`config.mk`:
```
export PLATFORM = asap7
export DESIGN_NAME = reg_bus_bridge
export DESIGN_NICKNAME = d
export VERILOG_FILES = /design/src/rtl/reg_bus_bridge.sv
export SDC_FILE = /design/constraint.sdc
export NUM_CORES = 1
export LEC_CHECK = 0
export BUFFER_PORTS_ARGS = -buffer_cell BUFx2_ASAP7_75t_R
export CAP_MARGIN = 20
export CORE_ASPECT_RATIO = 1.1
export CORE_UTILIZATION = 39
export CORNER = BC
export DETAILED_ROUTE_END_ITERATION = 6
export GPL_TIMING_DRIVEN = 0
export SYNTH_ARGS = -nofsm -noshare
export SYNTH_HDL_FRONTEND = slang
export SYNTH_SLANG_ARGS = --single-unit
```
`constraint.sdc`:
```
# times in ps, capacitances in fF
create_clock -name clk -period 500 [get_ports clk]
set_input_delay 100 -clock clk [delete_from_list [all_inputs] [get_ports clk]]
set_output_delay 100 -clock clk [all_outputs]
set_load 5 [all_outputs]
```
`src/rtl/reg_bus_bridge.sv`:
```
// reg_bus_bridge: command FIFO plus access sequencer in front of the SD host
// register set. Host commands are queued and replayed one at a time on the
// req/wnr/address/data_in port. The bridge then waits for ack, or aborts after
// TIMEOUT sampling edges. Read results go back on a valid/ready response port.
// A write that times out sets a sticky error flag.
module reg_bus_bridge #(
    parameter int FIFO_DEPTH = 4,
    parameter int TIMEOUT    = 16
) (
    input  logic       clk,
    input  logic       reset,
    input  logic       cmd_valid,
    output logic       cmd_ready,
    input  logic       cmd_wnr,
    input  logic [7:0] cmd_address,
    input  logic [7:0] cmd_wdata,
    output logic       req,
    output logic       wnr,
    output logic [7:0] address,
    output logic [7:0] data_in,
    input  logic       ack,
    input  logic [7:0] data_out,
    output logic       rsp_valid,
    input  logic       rsp_ready,
    output logic [7:0] rsp_data,
    output logic       rsp_error,
    output logic       wr_err,
    input  logic       err_clr,
    output logic       busy
);

    localparam int AW = $clog2(FIFO_DEPTH);
    localparam int CW = $clog2(TIMEOUT + 1);
    // Counter value at which one more missing ack means abort
    localparam logic [CW-1:0] CNT_LAST = CW'(TIMEOUT - 1);

    typedef enum logic [1:0] {
        ST_IDLE   = 2'd0,
        ST_ACCESS = 2'd1,
        ST_RESP   = 2'd2
    } state_t;

    typedef struct packed {
        logic       wnr;
        logic [7:0] addr;
        logic [7:0] data;
    } cmd_t;

    cmd_t          fifo_q [FIFO_DEPTH];
    cmd_t          fifo_d [FIFO_DEPTH];
    logic [AW:0]   wr_ptr_q, wr_ptr_d;
    logic [AW:0]   rd_ptr_q, rd_ptr_d;
    state_t        state_q, state_d;
    logic [CW-1:0] cnt_q, cnt_d;
    logic          req_q, req_d;
    logic          wnr_q, wnr_d;
    logic [7:0]    address_q, address_d;
    logic [7:0]    data_in_q, data_in_d;
    logic          rsp_valid_q, rsp_valid_d;
    logic [7:0]    rsp_data_q, rsp_data_d;
    logic          rsp_error_q, rsp_error_d;
    logic          wr_err_q, wr_err_d;
    logic          busy_q, busy_d;

    logic          fifo_empty_s;
    logic          fifo_full_s;
    logic          push_s;
    cmd_t          head_s;

    // The extra pointer MSB separates a full FIFO from an empty one
    assign fifo_empty_s = (wr_ptr_q == rd_ptr_q);
    assign fifo_full_s  = (wr_ptr_q[AW] != rd_ptr_q[AW]) &&
                          (wr_ptr_q[AW-1:0] == rd_ptr_q[AW-1:0]);
    assign push_s       = cmd_valid & ~fifo_full_s;
    assign head_s       = fifo_q[rd_ptr_q[AW-1:0]];

    // Next-state logic for the FIFO, the access sequencer and all registered outputs
    always_comb begin
        fifo_d      = fifo_q;
        wr_ptr_d    = wr_ptr_q;
        rd_ptr_d    = rd_ptr_q;
        state_d     = state_q;
        cnt_d       = cnt_q;
        req_d       = req_q;
        wnr_d       = wnr_q;
        address_d   = address_q;
        data_in_d   = data_in_q;
        rsp_valid_d = rsp_valid_q;
        rsp_data_d  = rsp_data_q;
        rsp_error_d = rsp_error_q;
        wr_err_d    = wr_err_q;
        busy_d      = (!fifo_empty_s) || (state_q != ST_IDLE);

        if (push_s) begin
            fifo_d[wr_ptr_q[AW-1:0]] = '{wnr: cmd_wnr, addr: cmd_address, data: cmd_wdata};
            wr_ptr_d = wr_ptr_q + 1'b1;
        end else begin
            wr_ptr_d = wr_ptr_q;
        end

        // A clear request is applied first so a same-edge write timeout overrides it
        if (err_clr) begin
            wr_err_d = 1'b0;
        end else begin
            wr_err_d = wr_err_q;
        end

        case (state_q)
            ST_IDLE: begin
                if (!fifo_empty_s) begin
                    rd_ptr_d  = rd_ptr_q + 1'b1;
                    wnr_d     = head_s.wnr;
                    address_d = head_s.addr;
                    data_in_d = head_s.data;
                    req_d     = 1'b1;
                    cnt_d     = {CW{1'b0}};
                    state_d   = ST_ACCESS;
                end else begin
                    state_d = ST_IDLE;
                end
            end
            ST_ACCESS: begin
                if (ack) begin
                    req_d = 1'b0;
                    if (!wnr_q) begin
                        rsp_data_d  = data_out;
                        rsp_error_d = 1'b0;
                        rsp_valid_d = 1'b1;
                        state_d     = ST_RESP;
                    end else begin
                        state_d = ST_IDLE;
                    end
                end else if (cnt_q == CNT_LAST) begin
                    req_d = 1'b0;
                    cnt_d = cnt_q + 1'b1;
                    if (!wnr_q) begin
                        rsp_data_d  = 8'h00;
                        rsp_error_d = 1'b1;
                        rsp_valid_d = 1'b1;
                        state_d     = ST_RESP;
                    end else begin
                        wr_err_d = 1'b1;
                        state_d  = ST_IDLE;
                    end
                end else begin
                    cnt_d = cnt_q + 1'b1;
                end
            end
            ST_RESP: begin
                if (rsp_ready) begin
                    rsp_valid_d = 1'b0;
                    state_d     = ST_IDLE;
                end else begin
                    state_d = ST_RESP;
                end
            end
            default: begin
                req_d   = 1'b0;
                state_d = ST_IDLE;
            end
        endcase
    end

    // State registers; reset drops req at once and discards queue and response
    always_ff @(posedge clk or negedge reset) begin
        if (!reset) begin
            for (int i = 0; i < FIFO_DEPTH; i++) begin
                fifo_q[i] <= '0;
            end
            wr_ptr_q    <= '0;
            rd_ptr_q    <= '0;
            state_q     <= ST_IDLE;
            cnt_q       <= '0;
            req_q       <= 1'b0;
            wnr_q       <= 1'b0;
            address_q   <= 8'h00;
            data_in_q   <= 8'h00;
            rsp_valid_q <= 1'b0;
            rsp_data_q  <= 8'h00;
            rsp_error_q <= 1'b0;
            wr_err_q    <= 1'b0;
            busy_q      <= 1'b0;
        end else begin
            fifo_q      <= fifo_d;
            wr_ptr_q    <= wr_ptr_d;
            rd_ptr_q    <= rd_ptr_d;
            state_q     <= state_d;
            cnt_q       <= cnt_d;
            req_q       <= req_d;
            wnr_q       <= wnr_d;
            address_q   <= address_d;
            data_in_q   <= data_in_d;
            rsp_valid_q <= rsp_valid_d;
            rsp_data_q  <= rsp_data_d;
            rsp_error_q <= rsp_error_d;
            wr_err_q    <= wr_err_d;
            busy_q      <= busy_d;
        end
    end

    assign cmd_ready = ~fifo_full_s;
    assign req       = req_q;
    assign wnr       = wnr_q;
    assign address   = address_q;
    assign data_in   = data_in_q;
    assign rsp_valid = rsp_valid_q;
    assign rsp_data  = rsp_data_q;
    assign rsp_error = rsp_error_q;
    assign wr_err    = wr_err_q;
    assign busy      = busy_q;

endmodule
```
==> flow_summary.toml, run 1 <==
[outcome]
status = "finished, final reports clean"

[sta]
fin_crit_ps = 286
setup_viol = 0
slew_headroom_pct = 73.3
fin_skew_ps = 4.09
worst_slew_pin_slew_ps = 85.3
timing.final.ws_setup_ps = 214
timing.setup.tns_ps = 0
fin_crit_sh_pct = 57.3
hold_viol = 0
maxSlewViolCount = 0
rsz0062_at_grt = "no"
fmax_ghz = 3.49

[route]
wire_per_inst_um = 2.09
drtAntennaViolNets = 0
wirelength_um = 1770
initialDrtViolationCount = 160
dr_wl_m3_um = 886
drt-m2-wl_um = 696
viasPerCell = 6.86
vias = 5818
drcViolationCount = 0
m4_length_um = 136
drt_pass1_iterations = 4

[worst_setup_path]
arrival_ps = 186
startpoint_type = "flop"
slowest_stage = "DFFASRHQNx1"
criticalPathCategory = "flop to output pin"
cp_max_fo = 4
end_kind = "output pin"
path_cells = "XOR2x2, AND3x1, INVx1, BUFx2"
required_ps = 400
cp_num_buf_inv = 2
cpPeakStageDelay_ps = 54
path_delay_family = "flip-flops"

[pwr]
power.leakage_nw = 45.4
ir_drop_mv = 4.23
p_per_area_mw_per_mm2 = 20200

[yosys]
synthDistinctLibCells = 33
synth.avg_cell_area_sq_um = 0.147
synth-seq-cells = 111
synth_top_area_cell = "DFFASRHQNx1"
syn_inst = 549
yosysSeqAreaShare_pct = 52.1
synthTopCellsByArea = "DFFASRHQNx1, OA21x2, NAND2x1, OR3x1, INVx1"
synthesis.area_sq_um = 80.8
yosysWarnings = 1
synth_top_area_share_pct = 52.1

[placed_design]
hpwlAfterDp_um = 1250
place.gp.congestion = 0.558
placed_cells = 832
io_buffers = 61
place_ws_ps = 269

[global_routing]
grt_pass1_wl_um = 2740
grt.overflow.total = 0
grt_max_degree = 48
grt_pass1_vias = 5261
track_usage_pct = 8.13

[job]
cap_violations = 0

[layout]
fin_cells = 848
drive_above_1_share_pct = 33.6
nNetsFinal = 764
utilization_pct = 47.3
n_antenna_cell = 0
num-fill-cells = 1093
areaGrowthSynthToFinish_pct = 18.7

[floorplan]
coreArea_sq_um = 203
start_util_pct = 39.8
dieHeight_um = 17.1
die_w_um = 15.7
dieArea_sq_um = 269
io-pin-count = 62
num_rows = 55

[cts]
cts_sinks = 111
cts_inserted_buffers = 9
cts_resized = 0
ctsHoldBuffers = 0
clk_path_buf_depth = 2
clk_latency_ps = 51
cts_setup_buffers = 0
clkSlewWorstSetupHoldPaths_ps = 23
cts-root-buf = "BUFx4"
htree_num_levels = 3
cts_tree = "done"

[min_path]
hp-class = "flop to flop"
-- layout by cell type (no fill, tap or decap), drive strengths merged, types with 6 or more instances in the layout --
cell type  Yosys  routed
AND3          26      26
AO32           9       9
INV           93      96
NAND2         58      58
OR3           55      55
XOR2           6       6
TIEHI          1     111
AO21          19      19
DFFASRHQN    111     111
OA21          71      71
BUF           34     110
OA211         34      34
-- cells by family (layout without fill, tap and decap cells) --
| logic type | Yosys count | in the layout | share of synthesized area (%) |
|---|---|---|---|
| flops | 111 | 111 | 52.1 |
| compound gates | 146 | 146 | 19.9 |
| other cells | 1 | 111 | 0.0541 |
| simple gates | 153 | 153 | 17.0 |
| xor+xnor | 11 | 11 | 2.22 |
| buf+inv | 127 | 206 | 8.82 |
-- registers in the layout, indices dropped and copies added (netlist names) --
register / count
data_in: 8
wr_err: 1
state_q: 2
busy: 1
rd_ptr_q: 3
rsp_valid: 1
req: 1
rsp_data: 8
wnr: 1
address: 8
wr_ptr_q: 3
cnt_q: 5
fifo_q: 68
rsp_error: 1
-- area by class of cell --
type                            instances  area, sq um  area share, %
Clock inverter                          3        0.262          0.274
Sequential cell                       111         42.1           43.9
Timing Repair Buffer                   63         5.10           5.32
Clock buffer                           13         1.74           1.81
Tap cell                              110         3.21           3.34
Tie cell                              111         4.86           5.06
Inverter                               93         4.07           4.24
Multi-Input combinational cell        310         31.6           32.9
Buffer                                 34         3.06           3.19
-- through the flow --
stage | total power, W | hold slack [ps] | instance area, sq um
after floorplan | 0.00156 | 37.0 | 85.6
after global placement | 0.00173 | 38.3 | 93.3
after detailed placement | 0.00174 | 38.6 | 94.0
after CTS | 0.00194 | 39.0 | 96.0
after global routing | 0.00200 | 40.5 | 96.0
final | 0.00193 | 38.9 | 96.0
-- routing by layer --
metal,vias to the layer above,part of all wire (%),GRT usage [%]
M1,2074,-,-
M2,3334,39,19.1
M3,348,50,16.7
M4,62,7.7,1.71
M5,0,3.1,2.25
M6,0,0,0
M7,-,0,0
-- power by group --
group / leakage (nW) / total (W) / switching [W] / internal (W)
logic: 30.5 / 0.00108 / 0.000562 / 0.000517
clock network: 1.64 / 0.000204 / 0.000112 / 0.0000922
registers: 13.2 / 0.000651 / 0.0000816 / 0.000570
-- path summary, 6_finish.rpt --
| path | slack (ps) | to | depth (start not counted) | startpoint |
|---|---|---|---|---|
| max | 214 | cmd_ready | 4 | wr_ptr_q[2]$_DFFE_PN0P_ |
| min | 39 | rsp_valid$_DFFE_PN0P_ | 1 | rsp_valid$_DFFE_PN0P_ |
| max reg2reg | 297 | address[1]$_DFFE_PN0P_ | 6 | wr_ptr_q[0]$_DFFE_PN0P_ |
| min reg2reg | 39 | rsp_valid$_DFFE_PN0P_ | 1 | rsp_valid$_DFFE_PN0P_ |
| max in group asynchronous | 361 | rsp_data[0]$_DFFE_PN0P_ | 3 | reset |
| min in group asynchronous | 46 | address[4]$_DFFE_PN0P_ | 1 | reset |
-- worst reg2reg max path, stage delays in order, from the launching register on --
cell         delay, ps
DFFASRHQNx1         45
BUFx6f              19
XOR2x2              28
OR3x1               17
AND3x2              31
BUFx3               24
OA21x2              27
-- cells in the mapped netlist, drive strengths merged --
cell	count
AND2	3
AND3	26
AO21	19
AO221	1
AO31	3
AO32	9
AOI21	2
BUF	34
DFFASRHQN	111
INV	93
NAND2	58
NAND3	1
NOR2	4
OA21	71
OA211	34
OA31	1
OAI21	5
OAI22	1
OR2	2
OR3	55
OR4	3
OR5	1
TIEHI	1
XNOR2	5
XOR2	6
(Power assumes the default switching activity.)
==> run 2: changes to the inputs <==
Clock period 500 ps to 250 ps, I/O delays scaled along.
==> flow_summary.toml, run 2 (synthesis gave the netlist of run 1 again) <==
[global_routing]
grt_max_degree = 48
grt_pass1_wl_um = 2740
grt.overflow.total = 0
grt_pass1_vias = 5267
track_usage_pct = 8.13

[cts]
clk_latency_ps = 51
clkSlewWorstSetupHoldPaths_ps = 26
cts_sinks = 111
cts_tree = "done"
htree_num_levels = 3
cts-root-buf = "BUFx4"
clk_path_buf_depth = 2
cts_inserted_buffers = 9

[worst_setup_path]
required_ps = 200
path_cells = "XOR2x2, AND3x1, INVx1, BUFx2"
slowest_stage = "DFFASRHQNx1"
arrival_ps = 186
r2r_slack_ps = 47
startpoint_type = "flop"
cp_max_fo = 4
end_kind = "output pin"
cpPeakStageDelay_ps = 54
criticalPathCategory = "flop to output pin"

[floorplan]
num_rows = 55
io-pin-count = 62
dieHeight_um = 17.1
coreArea_sq_um = 203
die_w_um = 15.7
dieArea_sq_um = 269
start_util_pct = 39.8

[layout]
max_flop_register = "fifo_q"
largest_reg_flops = 68
n_antenna_cell = 0
areaGrowthSynthToFinish_pct = 18.8
drive_above_1_share_pct = 33.7
num-fill-cells = 1095
nNetsFinal = 765
most-common-layout-cells = "DFFASRHQNx1, TIEHIx1, INVx1"

[pwr]
clock_power_share_pct = 10.5
ir_drop_mv = 8.46
power.leakage_nw = 45.4
finalPower_w = 0.00387
power.switching_w = 0.00151
p_int_w = 0.00236
power.share.switching_pct = 39.0
p_comb_share_pct = 55.8
p_per_area_mw_per_mm2 = 40300
pwr-share-seq_pct = 33.7

[sta]
hold_viol = 0
timing.final.ws_setup_ps = 14.0
rsz0062_at_grt = "no"
worst_slew_pin_slew_ps = 72.8
setup_viol = 0
fin_skew_ps = 4.25
fin_hold_ws_ps = 7.90
fmax_ghz = 4.24
timing.setup.tns_ps = 0
fin_crit_ps = 236
fin_crit_sh_pct = 94.4
slew_headroom_pct = 77.3
maxSlewViolCount = 0

[route]
wire_per_inst_um = 2.08
drcViolationCount = 0
wirelength_um = 1770
m4_length_um = 135
dr_wl_m3_um = 885
viasPerCell = 6.80
drt_pass1_iterations = 4
drt-m2-wl_um = 693
drtAntennaViolNets = 0
vias = 5772
initialDrtViolationCount = 144

[min_path]
hp-class = "primary input to asynchronous set/reset pin"

[placed_design]
hpwlAfterDp_um = 1250
io_buffers = 61
place.gp.congestion = 0.558
place_ws_ps = 50.8

[job]
cap_violations = 0

[outcome]
status = "finished, final reports clean"
run 2: metal layers:
layer  GRT usage [%]  part of all wire, %  vias to the layer above
M4              1.71                  7.6                       60
M3              16.7                   50                      332
M7                 0                    0                        -
M2              19.1                   39                     3304
M1                 -                    -                     2076
M5              2.25                  3.1                        0
M6                 0                    0                        0
run 2: stage by stage:
step	utilization (%)	std cells	area (sq um)
after detailed placement	46.3	832	94.0
after CTS	47.3	849	96.0
after floorplan	-	659	85.6
after global routing	47.3	849	96.0
after global placement	46.0	830	93.3
final	47.3	849	96.0
run 2: power groups by stage:
| stage | Clock, W | Combinational, W | Sequential [W] |
|---|---|---|---|
| CTS | 0.000414 | 0.00216 | 0.00130 |
| global route | 0.000432 | 0.00225 | 0.00132 |
| finish | 0.000407 | 0.00216 | 0.00130 |
| global placement | 0 | 0.00213 | 0.00133 |
| detailed placement | 0 | 0.00215 | 0.00133 |
| floorplan | 0 | 0.00181 | 0.00131 |
run 2: layout make-up:
class	count	area [sq um]	share of cell area (%)
sequential	111	42.1	43.8
multi-input combinational	310	31.6	32.9
timing repair buffer	64	5.18	5.39
tie	111	4.86	5.06
inverter	93	4.07	4.24
tap	110	3.21	3.34
buffer	34	3.06	3.19
clock buffer	13	1.74	1.81
clock inverter	3	0.262	0.273
run 2: critical path, delay by kind of cell (launching register included):
family / cells / cell delay (ps)
xor+xnor: 1 / 35
buf+inv: 2 / 25
flops: 1 / 54
simple gates: 1 / 20
run 2: path summary, 6_finish.rpt:
path	to	depth (start not counted)	start
hold / removal	address[4]$_DFFE_PN0P_	2	reset
hold reg to reg	rsp_valid$_DFFE_PN0P_	1	rsp_valid$_DFFE_PN0P_
setup / recovery	cmd_ready	4	wr_ptr_q[2]$_DFFE_PN0P_
setup reg to reg	address[1]$_DFFE_PN0P_	6	wr_ptr_q[1]$_DFFE_PN0P_
min in group clk	rsp_data[1]$_DFFE_PN0P_	2	data_out[1]
max in group asynchronous	rsp_data[3]$_DFFE_PN0P_	4	reset
run 2: timing repair:
action / 4_1_cts / 5_1_grt
setup buffers: 0 / 0
hold buffers: 1 / 0
endpoints found under the hold margin: 3 / 0
gates resized for setup: 0 / 0
==> run 3: changes to the inputs <==
Settings changed: CORE_ASPECT_RATIO 1.1 to 1.5.
==> flow_summary.toml, run 3 (synthesis gave the netlist of run 1 again) <==
[worst_setup_path]
cp_num_buf_inv = 2
worstReg2RegStart = "wr_ptr_q[1]$_DFFE_PN0P_"
criticalPathCategory = "flop to output pin"
slowest_stage = "DFFASRHQNx1"
cp_max_fo = 4
r2r-end = "address[2]$_DFFE_PN0P_"
path_delay_family = "flip-flops"
required_ps = 200
crit_start = "wr_ptr_q[2]$_DFFE_PN0P_"
crit_cells = 4
end_kind = "output pin"
reg2reg_depth = 6
arrival_ps = 187
cpPeakStageDelay_ps = 54
r2r_slack_ps = 50
startpoint_type = "flop"
path_cells = "XOR2x2, AND3x1, INVx1, BUFx2"

[pwr]
p_comb_share_pct = 56.8
pwr-share-seq_pct = 34.3
p_per_area_mw_per_mm2 = 39800
p_int_w = 0.00228
ir_drop_mv = 6.83
finalPower_w = 0.00380
power.share.switching_pct = 40.1
power.leakage_nw = 44.5
clock_power_share_pct = 8.9
power.switching_w = 0.00153

[layout]
nNetsFinal = 763
drive_above_1_share_pct = 33.5
num-fill-cells = 1131
largest_reg_flops = 68
n_antenna_cell = 0
most-common-layout-cells = "DFFASRHQNx1, TIEHIx1, INVx1"
max_flop_register = "fifo_q"
areaGrowthSynthToFinish_pct = 18.4
fin_cells = 867

[global_routing]
grt_pass1_wl_um = 2820
track_usage_pct = 8.29
grt_pass1_vias = 5340
grt.overflow.total = 0
grt_max_degree = 57

[sta]
worst_slew_pin_slew_ps = 143
fin_hold_ws_ps = 9.78
rsz0062_at_grt = "no"
setup_viol = 0
fin_crit_ps = 237
maxSlewViolCount = 0
fmax_ghz = 4.21
fin_skew_ps = 4.14
hold_viol = 0
timing.setup.tns_ps = 0
slew_headroom_pct = 55.3
fin_crit_sh_pct = 94.9

[job]
cap_violations = 0

[floorplan]
io-pin-count = 62
dieArea_sq_um = 270
coreArea_sq_um = 206
num_rows = 65
dieHeight_um = 19.6
die_w_um = 13.8
start_util_pct = 39.3

[route]
viasPerCell = 6.48
drt_pass1_iterations = 4
wirelength_um = 1820
initialDrtViolationCount = 184
drtAntennaViolNets = 0
drcViolationCount = 0
wire_per_inst_um = 2.09
vias = 5620

[cts]
cts-root-buf = "BUFx4"
cts_tree = "done"
clkSlewWorstSetupHoldPaths_ps = 25
clk_path_buf_depth = 2
cts_setup_buffers = 0
cts_sinks = 111
cts_resized = 0
clk_latency_ps = 52
ctsHoldBuffers = 0
cts_inserted_buffers = 9
htree_num_levels = 3

[min_path]
hold_depth = 3
hp-class = "primary input to flop"
hp-start = "err_clr"
hold_end = "wr_err$_DFF_PN0_"

[placed_design]
place.gp.congestion = 0.548
io_buffers = 61
placed_cells = 851
hpwlAfterDp_um = 1290

[outcome]
status = "finished, final reports clean"
run 3: metal layers:
layer / part of all wire, % / routed length, um / GRT usage [%] / vias up
M1: - / - / - / 2069
M5: 2.4 / 44 / 2.36 / 0
M4: 7.9 / 143 / 1.80 / 35
M3: 53 / 967 / 18.2 / 309
M2: 36 / 660 / 17.8 / 3207
M7: 0 / 0 / 0 / -
M6: 0 / 0 / 0 / 0
run 3: power by group through the flow:
stage	registers [W]	logic [W]	clock network [W]
after floorplan	0.00131	0.00181	0
after global placement	0.00133	0.00213	0
after detailed placement	0.00133	0.00215	0
after CTS	0.00131	0.00216	0.000344
after global routing	0.00132	0.00225	0.000361
final	0.00131	0.00216	0.000337
run 3: cell type report:
class / count / area (sq um) / area share [%]
Sequential cell: 111 / 42.1 / 44.0
Multi-Input combinational cell: 310 / 31.6 / 33.0
Tie cell: 111 / 4.86 / 5.07
Timing Repair Buffer: 62 / 4.78 / 5.00
Inverter: 93 / 4.07 / 4.25
Tap cell: 130 / 3.79 / 3.96
Buffer: 34 / 3.06 / 3.20
Clock buffer: 9 / 0.919 / 0.960
Clock inverter: 7 / 0.569 / 0.594
run 3: worst max path at each step:
stage / slack, ps / to
2_1_floorplan: 68 / fifo_q[10]$_DFFE_PN0P_
3_3_place_gp: 52 / address[3]$_DFFE_PN0P_
3_5_place_dp: 54 / address[2]$_DFFE_PN0P_
4_1_cts: 10 / cmd_ready
5_1_grt: 3 / cmd_ready
6_report: 13 / cmd_ready
run 3: stage by stage:
step	util [%]	setup WS [ps]	area (sq um)
6_report	46.5	12.7	95.7
3_5_place_dp	45.8	53.6	94.2
3_3_place_gp	45.7	52.1	93.9
4_1_cts	46.5	9.54	95.7
5_1_grt	46.5	2.89	95.7
2_1_floorplan	-	67.9	85.6
run 3: tightest hold or removal path, delay by kind of cell:
family / cells / cell delay (ps)
buffers and inverters: 2 / 14
AO/OA/AOI/OAI: 1 / 12
